**config.mk**
```make
export PLATFORM = ihp-sg13g2
export DESIGN_NAME = uart_rx
export DESIGN_NICKNAME = d
export VERILOG_FILES = /design/src/rtl/uart_rx.sv
export SDC_FILE = /design/constraint.sdc
export NUM_CORES = 1
export LEC_CHECK = 0
export ABC_CLOCK_PERIOD_IN_PS = 2500
export BUFFER_PORTS_ARGS = -buffer_cell sg13g2_buf_1
export CORE_UTILIZATION = 50
export DETAILED_ROUTE_END_ITERATION = 12
export PLACE_DENSITY = 0.76
export RECOVER_POWER = 100
export SYNTH_ARGS = -nofsm -noshare
export SYNTH_HDL_FRONTEND = slang
export SYNTH_SLANG_ARGS = --single-unit
```
**constraint.sdc**
```tcl
create_clock -name clk -period 2.5 [get_ports clk]
set_input_delay 0.5 -clock clk [delete_from_list [all_inputs] [get_ports clk]]
set_output_delay 0.5 -clock clk [all_outputs]
set_load 0.01 [all_outputs]
```
**src/rtl/uart_rx.sv**
```systemverilog
// 8N1 UART receiver with read-strobe handshake and sticky error flags.
// Define UART_RX_PARITY_EN to add a parity bit between data and stop.
module uart_rx #(
  parameter int CLKS_PER_BIT = 868,
  parameter int PARITY_ODD   = 0
) (
  input  logic       clk,
  input  logic       rst,
  input  logic       rx,
  input  logic       rd,
  output logic [7:0] rx_data,
  output logic       rx_rdy,
  output logic       ferr,
  output logic       ovf,
  output logic       perr
);

  localparam int CNT_W = $clog2(CLKS_PER_BIT);
  localparam logic [CNT_W-1:0] HALF = CNT_W'(CLKS_PER_BIT / 2);
  localparam logic [CNT_W-1:0] LAST = CNT_W'(CLKS_PER_BIT - 1);

  if (CLKS_PER_BIT < 4 || PARITY_ODD < 0 || PARITY_ODD > 1) begin : g_cfg_check
    $error("uart_rx: illegal parameter values");
  end

  typedef enum logic [2:0] {
    IDLE,
    START,
    DATA,
    PARITY,
    STOP,
    WAIT_IDLE
  } state_t;

  state_t           state;
  logic [CNT_W-1:0] cnt;
  logic [2:0]       bit_idx;
  logic [7:0]       sr;
  logic             rx_s1;
  logic             rx_s2;

`ifdef UART_RX_PARITY_EN
  logic par_bad;
  logic perr_q;
  assign perr = perr_q;
`else
  assign perr = 1'b0;
`endif

  always_ff @(posedge clk or posedge rst) begin
    if (rst) begin
      state   <= IDLE;
      cnt     <= '0;
      bit_idx <= '0;
      sr      <= '0;
      rx_s1   <= 1'b1;
      rx_s2   <= 1'b1;
      rx_data <= '0;
      rx_rdy  <= 1'b0;
      ferr    <= 1'b0;
      ovf     <= 1'b0;
`ifdef UART_RX_PARITY_EN
      par_bad <= 1'b0;
      perr_q  <= 1'b0;
`endif
    end else begin
      rx_s1 <= rx;
      rx_s2 <= rx_s1;

      // Later assignments below (frame completion, error sets) override a read clear.
      if (rd) begin
        rx_rdy <= 1'b0;
        ferr   <= 1'b0;
        ovf    <= 1'b0;
`ifdef UART_RX_PARITY_EN
        perr_q <= 1'b0;
`endif
      end

      case (state)
        IDLE: begin
          cnt <= '0;
          if (!rx_s2) begin
            state <= START;
          end
        end
        START: begin
          if (cnt == HALF) begin
            cnt     <= '0;
            bit_idx <= '0;
            state   <= rx_s2 ? IDLE : DATA;
          end else begin
            cnt <= cnt + 1'b1;
          end
        end
        DATA: begin
          if (cnt == LAST) begin
            cnt     <= '0;
            sr      <= {rx_s2, sr[7:1]};
            bit_idx <= bit_idx + 1'b1;
            if (bit_idx == 3'd7) begin
`ifdef UART_RX_PARITY_EN
              state <= PARITY;
`else
              state <= STOP;
`endif
            end
          end else begin
            cnt <= cnt + 1'b1;
          end
        end
        PARITY: begin
`ifdef UART_RX_PARITY_EN
          if (cnt == LAST) begin
            cnt     <= '0;
            par_bad <= (^sr ^ rx_s2) != PARITY_ODD[0];
            state   <= STOP;
          end else begin
            cnt <= cnt + 1'b1;
          end
`else
          state <= IDLE;
`endif
        end
        STOP: begin
          if (cnt == LAST) begin
            cnt <= '0;
            if (rx_s2) begin
              state <= IDLE;
              // A read in the completion cycle frees the buffer for the new byte.
              if (!rx_rdy || rd) begin
                rx_data <= sr;
                rx_rdy  <= 1'b1;
              end else begin
                ovf <= 1'b1;
              end
`ifdef UART_RX_PARITY_EN
              if (par_bad) begin
                perr_q <= 1'b1;
              end
`endif
            end else begin
              ferr  <= 1'b1;
              state <= WAIT_IDLE;
            end
          end else begin
            cnt <= cnt + 1'b1;
          end
        end
        WAIT_IDLE: begin
          cnt <= '0;
          if (rx_s2) begin
            state <= IDLE;
          end
        end
        default: begin
          cnt   <= '0;
          state <= IDLE;
        end
      endcase
    end
  end

endmodule

```
# Word-level counts from Yosys, hierarchy flattened
# Cells that the tools add are included.
# W data, S select, Z words.
# word_totals
regBits	37
inputBits	4
out_inout_bits	12
elab_cells	64
# classes
add_sub_neg	2
eq_ne	14
n_mux	29
reduce_logical	9
# op_table
op	n
$pmux W10 S3	1
$mux W3	9
$mux W10	2
$pmux W3 S5	1
$mux W1	14
$ne A2 B2 Y1 const B	6
$add A10 B1 Y10 const B	1
$eq A10 B10 Y1 const B	1
$eq A10 B9 Y1 const B	1
$eq A3 B3 Y1 const B	3
$eq A3 B2 Y1 const B	2
$pmux W3 S2	1
$reduce_and A6 Y1	1
$reduce_and A4 Y1	1
$add A3 B1 Y3 const B	1
$eq A3 B1 Y1 const B	1
$logic_not A3 Y1	1
$reduce_and A3 Y1	1
$mux W2	1
$reduce_and A2 Y1	1
$reduce_bool A2 Y1	1
$reduce_or A2 Y1	1
$logic_not A1 Y1	1
$logic_or A1 B1 Y1	1

# Logic depth before layout (Yosys ltp)
# Gate-level depths: netlist (run 1).
# depth
ltp_word	6
mapped_depth	7
depth_no_buf	5

# Worst setup path before layout (run 1)
# OpenSTA, ideal clock, no wires.
# synth_path
kind	reg2reg
from	reg cnt[0]
to	reg rx_data[0]
setup_time_ps	118
arrival_time_ps	1026
required_time_ps	2382
setup_slack_ps	1355
stages_incl_launch_ff	8
n_path_buf	2
period_less_slack_ps	1145
cell_sequence	dfrbpq_1 > nand2_2 > nor4_2 > and2_1 > buf_8 > nand3_1 > buf_4 > mux2_1
# synth_via
elab_chain_len	2
# synth_lines
item	line_no	source
from (decl)	36	logic [CNT_W-1:0] cnt;
from (signal assigned)	93	cnt <= cnt + 1'b1;
from (signal assigned)	109	cnt <= cnt + 1'b1;
from (signal assigned)	147	cnt <= cnt + 1'b1;
$eq A10 B10 Y1	126	if (cnt == LAST) begin
$reduce_and A4 Y1 (no source line)	n/a	
to (signal assigned)	132	rx_data <= sr;
to (decl)	11	output logic [7:0] rx_data,
# No other way between the ends.
# A chain may end at the register's enable or synchronous reset.

# Worst setup path in the final report (run 1)
# layout_path
from	reg cnt[1]
to	reg rx_data[7]
# Same word-level chain as after synthesis.

==> flow_summary.ini, run 1 <==
[placed_design]
detailed_place.area_um2 = 3390
port_buffers = 14
detailed_place_hpwl_mm = 3.70
gpl.final_weighted_congestion = 0.522
preCtsSetupSlack_ps = 928

[global_routing]
first_global_vias = 1365
grt_start_max_net_pins = 9
antenna_found_initial = 0
globalRoute.totalOverflow = 0
grt_pass1_wl_mm = 8.18
grtUsageTotal_pct = 5.45

[cts]
cts_tree = built
tritoncts.num_buffers = 9
tritoncts_num_sinks = 37
root_buffer = sg13g2_buf_4
clk_transition_reported_paths_ps = 40
ctsHoldBuffers = 0
cts_buffer_depth = 2
insertion_delay_ps = 220
gates_resized_cts_repair = 0
count_of_h_tree_levels_built_during_cts = 3
cts.repair_timing.setup_buffer_count = 0

[final_layout]
layout.cell_area.non_filler_um2 = 3530
end_of_flow_core_utilization_pct = 55.1
design.final.nets = 211
area.sequential_um2 = 1810
num_antenna_cells = 0
fillers = 359
commonest_cells_after_routing_fill_and_taps_aside = sg13g2_dfrbpq_1 (37), sg13g2_buf_1 (24), sg13g2_nor2_1 (20)
final_common_cell = sg13g2_dfrbpq_1
share_of_layout_cells_above_drive_strength_1_pct = 5.29
area_growth_pct = 6.93
multi_input_area_um2 = 1330

[worst_setup_path]
worst-setup-path-type = register to register
cp.arrival_ps = 1900
max_stage_delay_ps = 420
crit_fanout = 8
slowest_stage = sg13g2_nor4_1
cpLargestDelayFamily = simple AND/OR/NAND/NOR gates
worst_setup_path_start_kind = register
critical_path_rt_ps = 2600
slack_of_the_worst_reg_to_reg_path_ps = 700
path_buf_inv = 0
worstPathCellList = nand2_1, nor4_1, and2_1, nand3_1, mux2_1
setup.worst_path.end_class = register

[synthesis]
syn_nets = 183
synthDistinctLibCells = 33
synth_ff_type = sg13g2_dfrbpq_1
ys_seq_area_share_pct = 55.0
synth_seq_cells = 37
yosys_warnings = 1
postSynthAreaPerCell_um2 = 18.4
synthCells = 179
cell_area_after_technology_mapping_um2 = 3300

[timing]
setup_viol_count_final = 0
worst_clock_skew_ps = 8.26
unrepaired_setup_endpoints_after_global_routing = no
maxSlewHeadroom_pct = 80.6
final_period_minus_worst_setup_slack_ps = 1800
drv_fanout = 0
timing.fmax_ghz = 0.555
final-max-slew-violation-count = 0
part_of_the_cycle_the_worst_path_needs_pct = 72.1
setup_slack_ps = 699
timing_hold_violations_final = 0
tightest_slew_ps = 485
timing.setup.tns_ps = 0

[route]
wl_mm = 4.86
viasPerCell = 6.38
drt_iter0_drc = 134
route.vias.total = 1328
drt-pass1-iter-count = 4
ant_nets = 0
drt-wirelength-per-cell_um = 23.4
post-route-drc-count = 0

[floorplan]
core_um2 = 6400
num_rows = 21
initial_standard_cell_utilization_of_the_core_pct = 51.5
die_x_um = 116
ports = 16
taps = 0
floorplan.die_area_um2 = 13500
die_height_um = 116

[power_and_ir_drop]
irDropWorstVdd_mv = 3.58
power_leakage_uw = 0.194
power_density_nw_per_um2 = 354

[status]
status = complete, no violations

[hold_path]
hold_path_class = register to register

[run]
timing.max_cap.violations = 0
## area by class of cell
type                            count  area share (%)
Clock inverter                      3           0.463
Multi-Input combinational cell    125            37.8
Sequential cell                    37            51.4
Inverter                            9            1.44
Clock buffer                        9            3.71
Timing Repair Buffer               24            4.94
Tie cell                            1           0.206
## metal layers
metal | track usage (%) | vias to the layer above | wire length [µm]
Metal1 | - | 693 | -
Metal4 | 0 | 4 | 126
Metal3 | 8.19 | 34 | 2040
Metal2 | 14.4 | 597 | 2660
Metal5 | 0 | - | 29
## power by group
part           switching, µW  internal (µW)
registers               34.6            859
logic                   42.7           46.8
clock network            131            135
## path summary, 6_finish.rpt
check                        endpoint   start  cells after the start
max                        rx_data[7]  cnt[1]                      5
min                             rx_s2   rx_s1                      0
max reg2reg                rx_data[7]  cnt[1]                      5
min reg2reg                     rx_s2   rx_s1                      0
max in group asynchronous  rx_data[0]     rst                      4
min in group asynchronous       rx_s1     rst                      2
## per-stage QoR
stage / cells / hold slack [ps] / power (µW)
after global routing: 208 / 209 / 1300
final: 208 / 195 / 1250
after CTS: 208 / 202 / 1260
after floorplan: 179 / 184 / 969
after detailed placement: 196 / 188 / 993
after global placement: 196 / 186 / 987
## sequential cells by signal, indices dropped and copies added, names as in the netlist
name	flops
rx_s1	1
cnt	10
ovf	1
rx_data	8
ferr	1
sr	8
bit_idx	3
rx_s2	1
rx_rdy	1
state	3
## cell usage after synthesis (all sizes together), types with 2 or more instances
cell	n	area share, %
mux2	15	8.3
o21ai	6	1.7
a22oi	5	1.6
xor2	8	3.5
and3	2	0.77
dfrbpq	37	55
nand4	3	0.99
inv	9	1.5
a21o	2	0.77
buf	7	2.4
nor4	3	1.3
nor3	2	0.55
and4	2	0.88
and2	4	1.1
nand2	15	3.4
nor2b	4	1.1
nor2	21	4.7
xnor2	2	0.88
a21oi	4	1.1
nand2b	6	1.7
or2	4	1.1
nand3	12	3.3
a221oi	3	1.3
## cells by family (layout without fill, tap and decap cells)
| family | after synthesis | in the layout | share of synthesized area (%) |
|---|---|---|---|
| and+or+nand+nor | 80 | 80 | 21.7 |
| DFF | 37 | 37 | 55.0 |
| AOI/OAI and AO/OA | 20 | 20 | 6.49 |
| buffers and inverters | 16 | 45 | 3.91 |
| muxes | 15 | 15 | 8.26 |
| xor gates and xnor gates | 10 | 10 | 4.40 |
| other | 1 | 1 | 0.220 |
No activity file was read; power rests on OpenSTA's default activity.
==> inputs of run 2 (changes only) <==
--- a/config.mk
+++ b/config.mk
@@ -5,11 +5,11 @@
 export SDC_FILE = /design/constraint.sdc
 export NUM_CORES = 1
 export LEC_CHECK = 0
-export ABC_CLOCK_PERIOD_IN_PS = 2500
+export ABC_CLOCK_PERIOD_IN_PS = 1500
 export BUFFER_PORTS_ARGS = -buffer_cell sg13g2_buf_1
 export CORE_UTILIZATION = 50
 export DETAILED_ROUTE_END_ITERATION = 12
-export PLACE_DENSITY = 0.76
+export PLACE_DENSITY = 0.79
 export RECOVER_POWER = 100
 export SYNTH_ARGS = -nofsm -noshare
 export SYNTH_HDL_FRONTEND = slang
==> constraint.sdc (replaced) <==
create_clock -name clk -period 1.5 [get_ports clk]
set_input_delay 0.3 -clock clk [delete_from_list [all_inputs] [get_ports clk]]
set_output_delay 0.3 -clock clk [all_outputs]
set_load 0.01 [all_outputs]
==> run 2 against run 1 <==
Sequential cell count stayed put. Sequential power up 67%. Largest cell class unchanged. Combinational power rose by 67%. Cell count up 1.4%. Wire length fell by 5.8%. Die area unchanged. Clock power up 64%.
==> flow_summary.ini, run 2 (synthesis gave the netlist of run 1 again) <==
[timing]
final_period_minus_worst_setup_slack_ps = 1270
setup_viol_count_final = 0
maxSlewHeadroom_pct = 91.2
drv_fanout = 0
timing.setup.tns_ps = 0
final-max-slew-violation-count = 0
unrepaired_setup_endpoints_after_global_routing = no
worst_clock_skew_ps = 4.69
part_of_the_cycle_the_worst_path_needs_pct = 84.9
tightest_slew_ps = 221
timing_hold_violations_final = 0
timing.fmax_ghz = 0.785

[cts]
cts_buffer_depth = 2
count_of_h_tree_levels_built_during_cts = 3
ctsHoldBuffers = 0
gates_resized_cts_repair = 0
cts_tree = built
root_buffer = sg13g2_buf_4
insertion_delay_ps = 220
tritoncts_num_sinks = 37
clk_transition_reported_paths_ps = 40
cts.repair_timing.setup_buffer_count = 0
tritoncts.num_buffers = 9

[power_and_ir_drop]
power_leakage_uw = 0.194
irDropWorstVdd_mv = 6.37
power_density_nw_per_um2 = 583

[global_routing]
globalRoute.totalOverflow = 0
grt_metal2_use_pct = 14.2
first_global_vias = 1368
grt.busiest_layer = Metal2
global_route.usage.metal3_pct = 7.78
grtUsageTotal_pct = 5.27
grt_pass1_wl_mm = 7.93
antenna_found_initial = 0
grt_start_max_net_pins = 9
metal4_usage_pct = 0

[floorplan]
initial_standard_cell_utilization_of_the_core_pct = 51.5
num_rows = 21
ports = 16
core_um2 = 6400
die_x_um = 116
taps = 0
floorplan.die_area_um2 = 13500
die_height_um = 116

[route]
post-route-drc-count = 0
viasPerCell = 6.16
drt-pass1-iter-count = 4
wl_mm = 4.58
drt_iter0_drc = 70
route.vias.total = 1299
ant_nets = 0
drt-wirelength-per-cell_um = 21.7

[placed_design]
port_buffers = 14
detailed_place_hpwl_mm = 3.58
gpl.final_weighted_congestion = 0.478
placedCellCount = 199

[worst_setup_path]
crit_fanout = 8
worst-setup-path-type = register to register
cp.arrival_ps = 1370
setup.worst_path.end_class = register
worstPathCellList = nand2_1, nor4_2, and2_1, nand3_1, buf_1, mux2_1
worst_setup_path_start_kind = register
slowest_stage = sg13g2_dfrbpq_1
max_stage_delay_ps = 250
critical_path_rt_ps = 1600

[final_layout]
design.final.nets = 214
layout_top_registers = cnt x10, rx_data x8, sr x8
largest_reg_flops = 10
end_of_flow_core_utilization_pct = 55.6
commonest_cells_after_routing_fill_and_taps_aside = sg13g2_dfrbpq_1 (37), sg13g2_buf_1 (27), sg13g2_nor2_1 (20)
share_of_layout_cells_above_drive_strength_1_pct = 5.69
final_common_cell = sg13g2_dfrbpq_1
largest_register = cnt
fillers = 342
finish.cell_count_without_fillers = 211
num_antenna_cells = 0
area_growth_pct = 7.93

[hold_path]
hold_path_class = input port to register

[run]
timing.max_cap.violations = 0

[status]
status = complete, no violations
[run 2: area by class of cell]
type / count / area, µm² / share of cell area [%]
Clock buffer: 9 / 131 / 3.67
Clock inverter: 3 / 16.3 / 0.459
Inverter: 9 / 50.8 / 1.43
Multi-Input combinational cell: 125 / 1340 / 37.8
Sequential cell: 37 / 1810 / 50.9
Tie cell: 1 / 7.26 / 0.204
Timing Repair Buffer: 27 / 196 / 5.51
[run 2: stage by stage]
step | hold slack (ps) | setup slack (ps) | power [µW] | area, µm²
final | 183 | 227 | 2070 | 3560
after global routing | 171 | 123 | 2150 | 3560
after CTS | 173 | 235 | 2090 | 3560
after detailed placement | 186 | 252 | 1650 | 3420
after global placement | 184 | 300 | 1650 | 3420
after floorplan | 184 | 349 | 1610 | 3300
[run 2: final timing paths]
kind                       startpoint          to  slack, ps  cells after the start
hold reg to reg                 rx_s1       rx_s2        200                      0
hold / removal                     rx       rx_s1        180                      2
setup reg to reg               cnt[0]  rx_data[4]        230                      6
setup / recovery               cnt[0]  rx_data[4]        230                      6
min in group asynchronous         rst       sr[7]        400                      2
max in group asynchronous         rst    state[2]        660                      4
[run 2: where the power goes]
| group | internal [µW] | switching [µW] |
|---|---|---|
| clock network | 225 | 209 |
| logic | 77.9 | 71.4 |
| registers | 1430 | 57.9 |
| total | 1740 | 338 |
[run 2: critical path: cells and delay by family, from the launching register on]
kind,cells,cell delay (ps)
buffers and inverters,1,190
muxes,1,180
DFF,1,250
and+or+nand+nor,4,540
[run 2: metal layers]
layer   vias to the layer above  wire length [µm]
Metal5                        -                 0
Metal1                      707                 -
Metal2                      577              2490
Metal3                       15              1970
Metal4                        0               120
==> inputs of run 3 (changes only) <==
--- a/config.mk
+++ b/config.mk
@@ -5,7 +5,7 @@
 export SDC_FILE = /design/constraint.sdc
 export NUM_CORES = 1
 export LEC_CHECK = 0
-export ABC_CLOCK_PERIOD_IN_PS = 1500
+export ABC_CLOCK_PERIOD_IN_PS = 1100
 export BUFFER_PORTS_ARGS = -buffer_cell sg13g2_buf_1
 export CORE_UTILIZATION = 50
 export DETAILED_ROUTE_END_ITERATION = 12
==> constraint.sdc (replaced) <==
create_clock -name clk -period 1.1 [get_ports clk]
set_input_delay 0.22 -clock clk [delete_from_list [all_inputs] [get_ports clk]]
set_output_delay 0.22 -clock clk [all_outputs]
set_load 0.01 [all_outputs]
==> run 3 against run 2 <==
Clock skew increased by 1.0 ps. Wire length increased by 10%. Largest cell class unchanged. Fmax up 18%. Count of clock-buffer cells in the layout grew 4. Critical path depth grew 1. Register-to-register slack got worse by 210 ps. Via count up 8.1%. Power increased by 42%.
==> flow_summary.ini, run 3 (synthesis gave the netlist of run 1 again) <==
[status]
status = complete, no violations

[power_and_ir_drop]
power.total_uw = 2940
power_leakage_uw = 0.180
irDropWorstVdd_mv = 5.92
power_density_nw_per_um2 = 768

[run]
timing.max_cap.violations = 0

[final_layout]
share_of_layout_cells_above_drive_strength_1_pct = 12.4
area.sequential_um2 = 1820
largest_register = cnt
design.final.nets = 241
commonest_cells_after_routing_fill_and_taps_aside = sg13g2_buf_1 (52), sg13g2_dfrbpq_1 (34), sg13g2_nor2_1 (18)
multi_input_area_um2 = 1380
layout_top_registers = cnt x10, rx_data x8, sr x8
fillers = 332
largest_reg_flops = 10
final_common_cell = sg13g2_buf_1
area_growth_pct = 16.3
num_antenna_cells = 0

[route]
metal3RoutedLength_mm = 2.13
drt-wirelength-per-cell_um = 20.8
drt-pass1-iter-count = 4
viasPerCell = 5.80
detailroute.wirelength.metal4_um = 137
wl_mm = 5.05
post-route-drc-count = 0
drt_iter0_drc = 74
ant_nets = 0
route.vias.total = 1404
metal2Wirelength_mm = 2.78

[cts]
cts_buffer_depth = 2
root_buffer = sg13g2_buf_4
clk_transition_reported_paths_ps = 40
tritoncts_num_sinks = 37
tritoncts.num_buffers = 9
ctsHoldBuffers = 0
cts_tree = built
count_of_h_tree_levels_built_during_cts = 3
insertion_delay_ps = 220

[placed_design]
gpl.final_weighted_congestion = 0.463
port_buffers = 14
detailed_place_hpwl_mm = 3.85
preCtsSetupSlack_ps = -55.4

[timing]
timing.setup.tns_ps = 0
final_period_minus_worst_setup_slack_ps = 1080
final-max-slew-violation-count = 0
maxSlewHeadroom_pct = 90.8
tightest_slew_ps = 231
timing_hold_violations_final = 0
setup_viol_count_final = 0
worst_clock_skew_ps = 5.71
drv_fanout = 0
unrepaired_setup_endpoints_after_global_routing = yes
part_of_the_cycle_the_worst_path_needs_pct = 98.3
timing.fmax_ghz = 0.925
setup_slack_ps = 18.9

[hold_path]
hold_path_class = input port to register
worst_hold_startpoint = rx
min_to = rx_s1
min_path_cells = 2

[worst_setup_path]
worstPathCellList = nand2_2, nor4_2, buf_2, nand3_1, buf_1, xor2_1, nor2_1
worst-setup-path-type = register to register
ff2ff_path_depth = 7
slowest_stage = sg13g2_dfrbpq_2
setup.worst_path.end_class = register
critical_path_rt_ps = 1200
r2r-start = cnt[0]
worst_setup_path_start_kind = register
crit_fanout = 5
slack_of_the_worst_reg_to_reg_path_ps = 20
regToRegEndpoint = bit_idx[0]
max_stage_delay_ps = 220
cp.arrival_ps = 1180

[floorplan]
taps = 0
ports = 16
num_rows = 21
die_x_um = 116
initial_standard_cell_utilization_of_the_core_pct = 51.5
floorplan.die_area_um2 = 13500
core_um2 = 6400
die_height_um = 116

[global_routing]
globalRoute.totalOverflow = 0
grt_start_max_net_pins = 9
first_global_vias = 1453
antenna_found_initial = 0
grtUsageTotal_pct = 5.54
grt_pass1_wl_mm = 8.34
-- run 3: timing repair --
action | 4_1_cts | 5_1_grt
hold endpoints to repair | 0 | 0
pin swaps | 1 | 7
resized for setup | 6 | 6
setup endpoints to repair | 22 | 28
setup buffers | 3 | 8
-- run 3: area by class of cell --
cell class	count	share of cell area (%)
tie cells	1	0.189
clock inverters	3	0.426
inverters	9	1.32
clock buffers	13	4.16
repair buffers	54	10.6
flip-flops and latches	37	47.4
multi-input cells	125	35.9
-- run 3: power by group --
part	total, µW	internal (µW)	switching (µW)
logic	268	137	132
clock network	657	348	309
registers	2020	1960	60.3
total	2940	2440	501
-- run 3: worst max-delay path by stage --
stage | depth (start not counted) | endpoint | start
detailed placement | 5 | cnt[4] | cnt[1]
global route | 7 | bit_idx[0] | cnt[1]
finish | 7 | bit_idx[0] | cnt[0]
floorplan | 7 | rx_data[0] | cnt[4]
global placement | 5 | cnt[4] | cnt[1]
CTS | 6 | rx_data[0] | cnt[2]
-- run 3: stage by stage --
stage	utilization, %	instance area, µm²	cells	hold WS (ps)
after floorplan	-	3300	179	184
after global placement	56.2	3590	216	185
after detailed placement	56.2	3590	216	187
after CTS	59.6	3820	235	96.1
after global routing	59.9	3840	242	83.7
final	59.9	3840	242	102
-- run 3: per-layer routing --
metal   part of all wire, %  track usage (%)
Metal2                   55             14.8
Metal3                   42             8.27
Metal4                  2.7                0
Metal5                    0                0
-- run 3: critical path: cells and delay by family, from the launching register on --
| kind | cells | cell delay [ps] |
|---|---|---|
| simple gates | 4 | 400 |
| xor+xnor | 1 | 100 |
| buf+inv | 2 | 230 |
| flops | 1 | 220 |
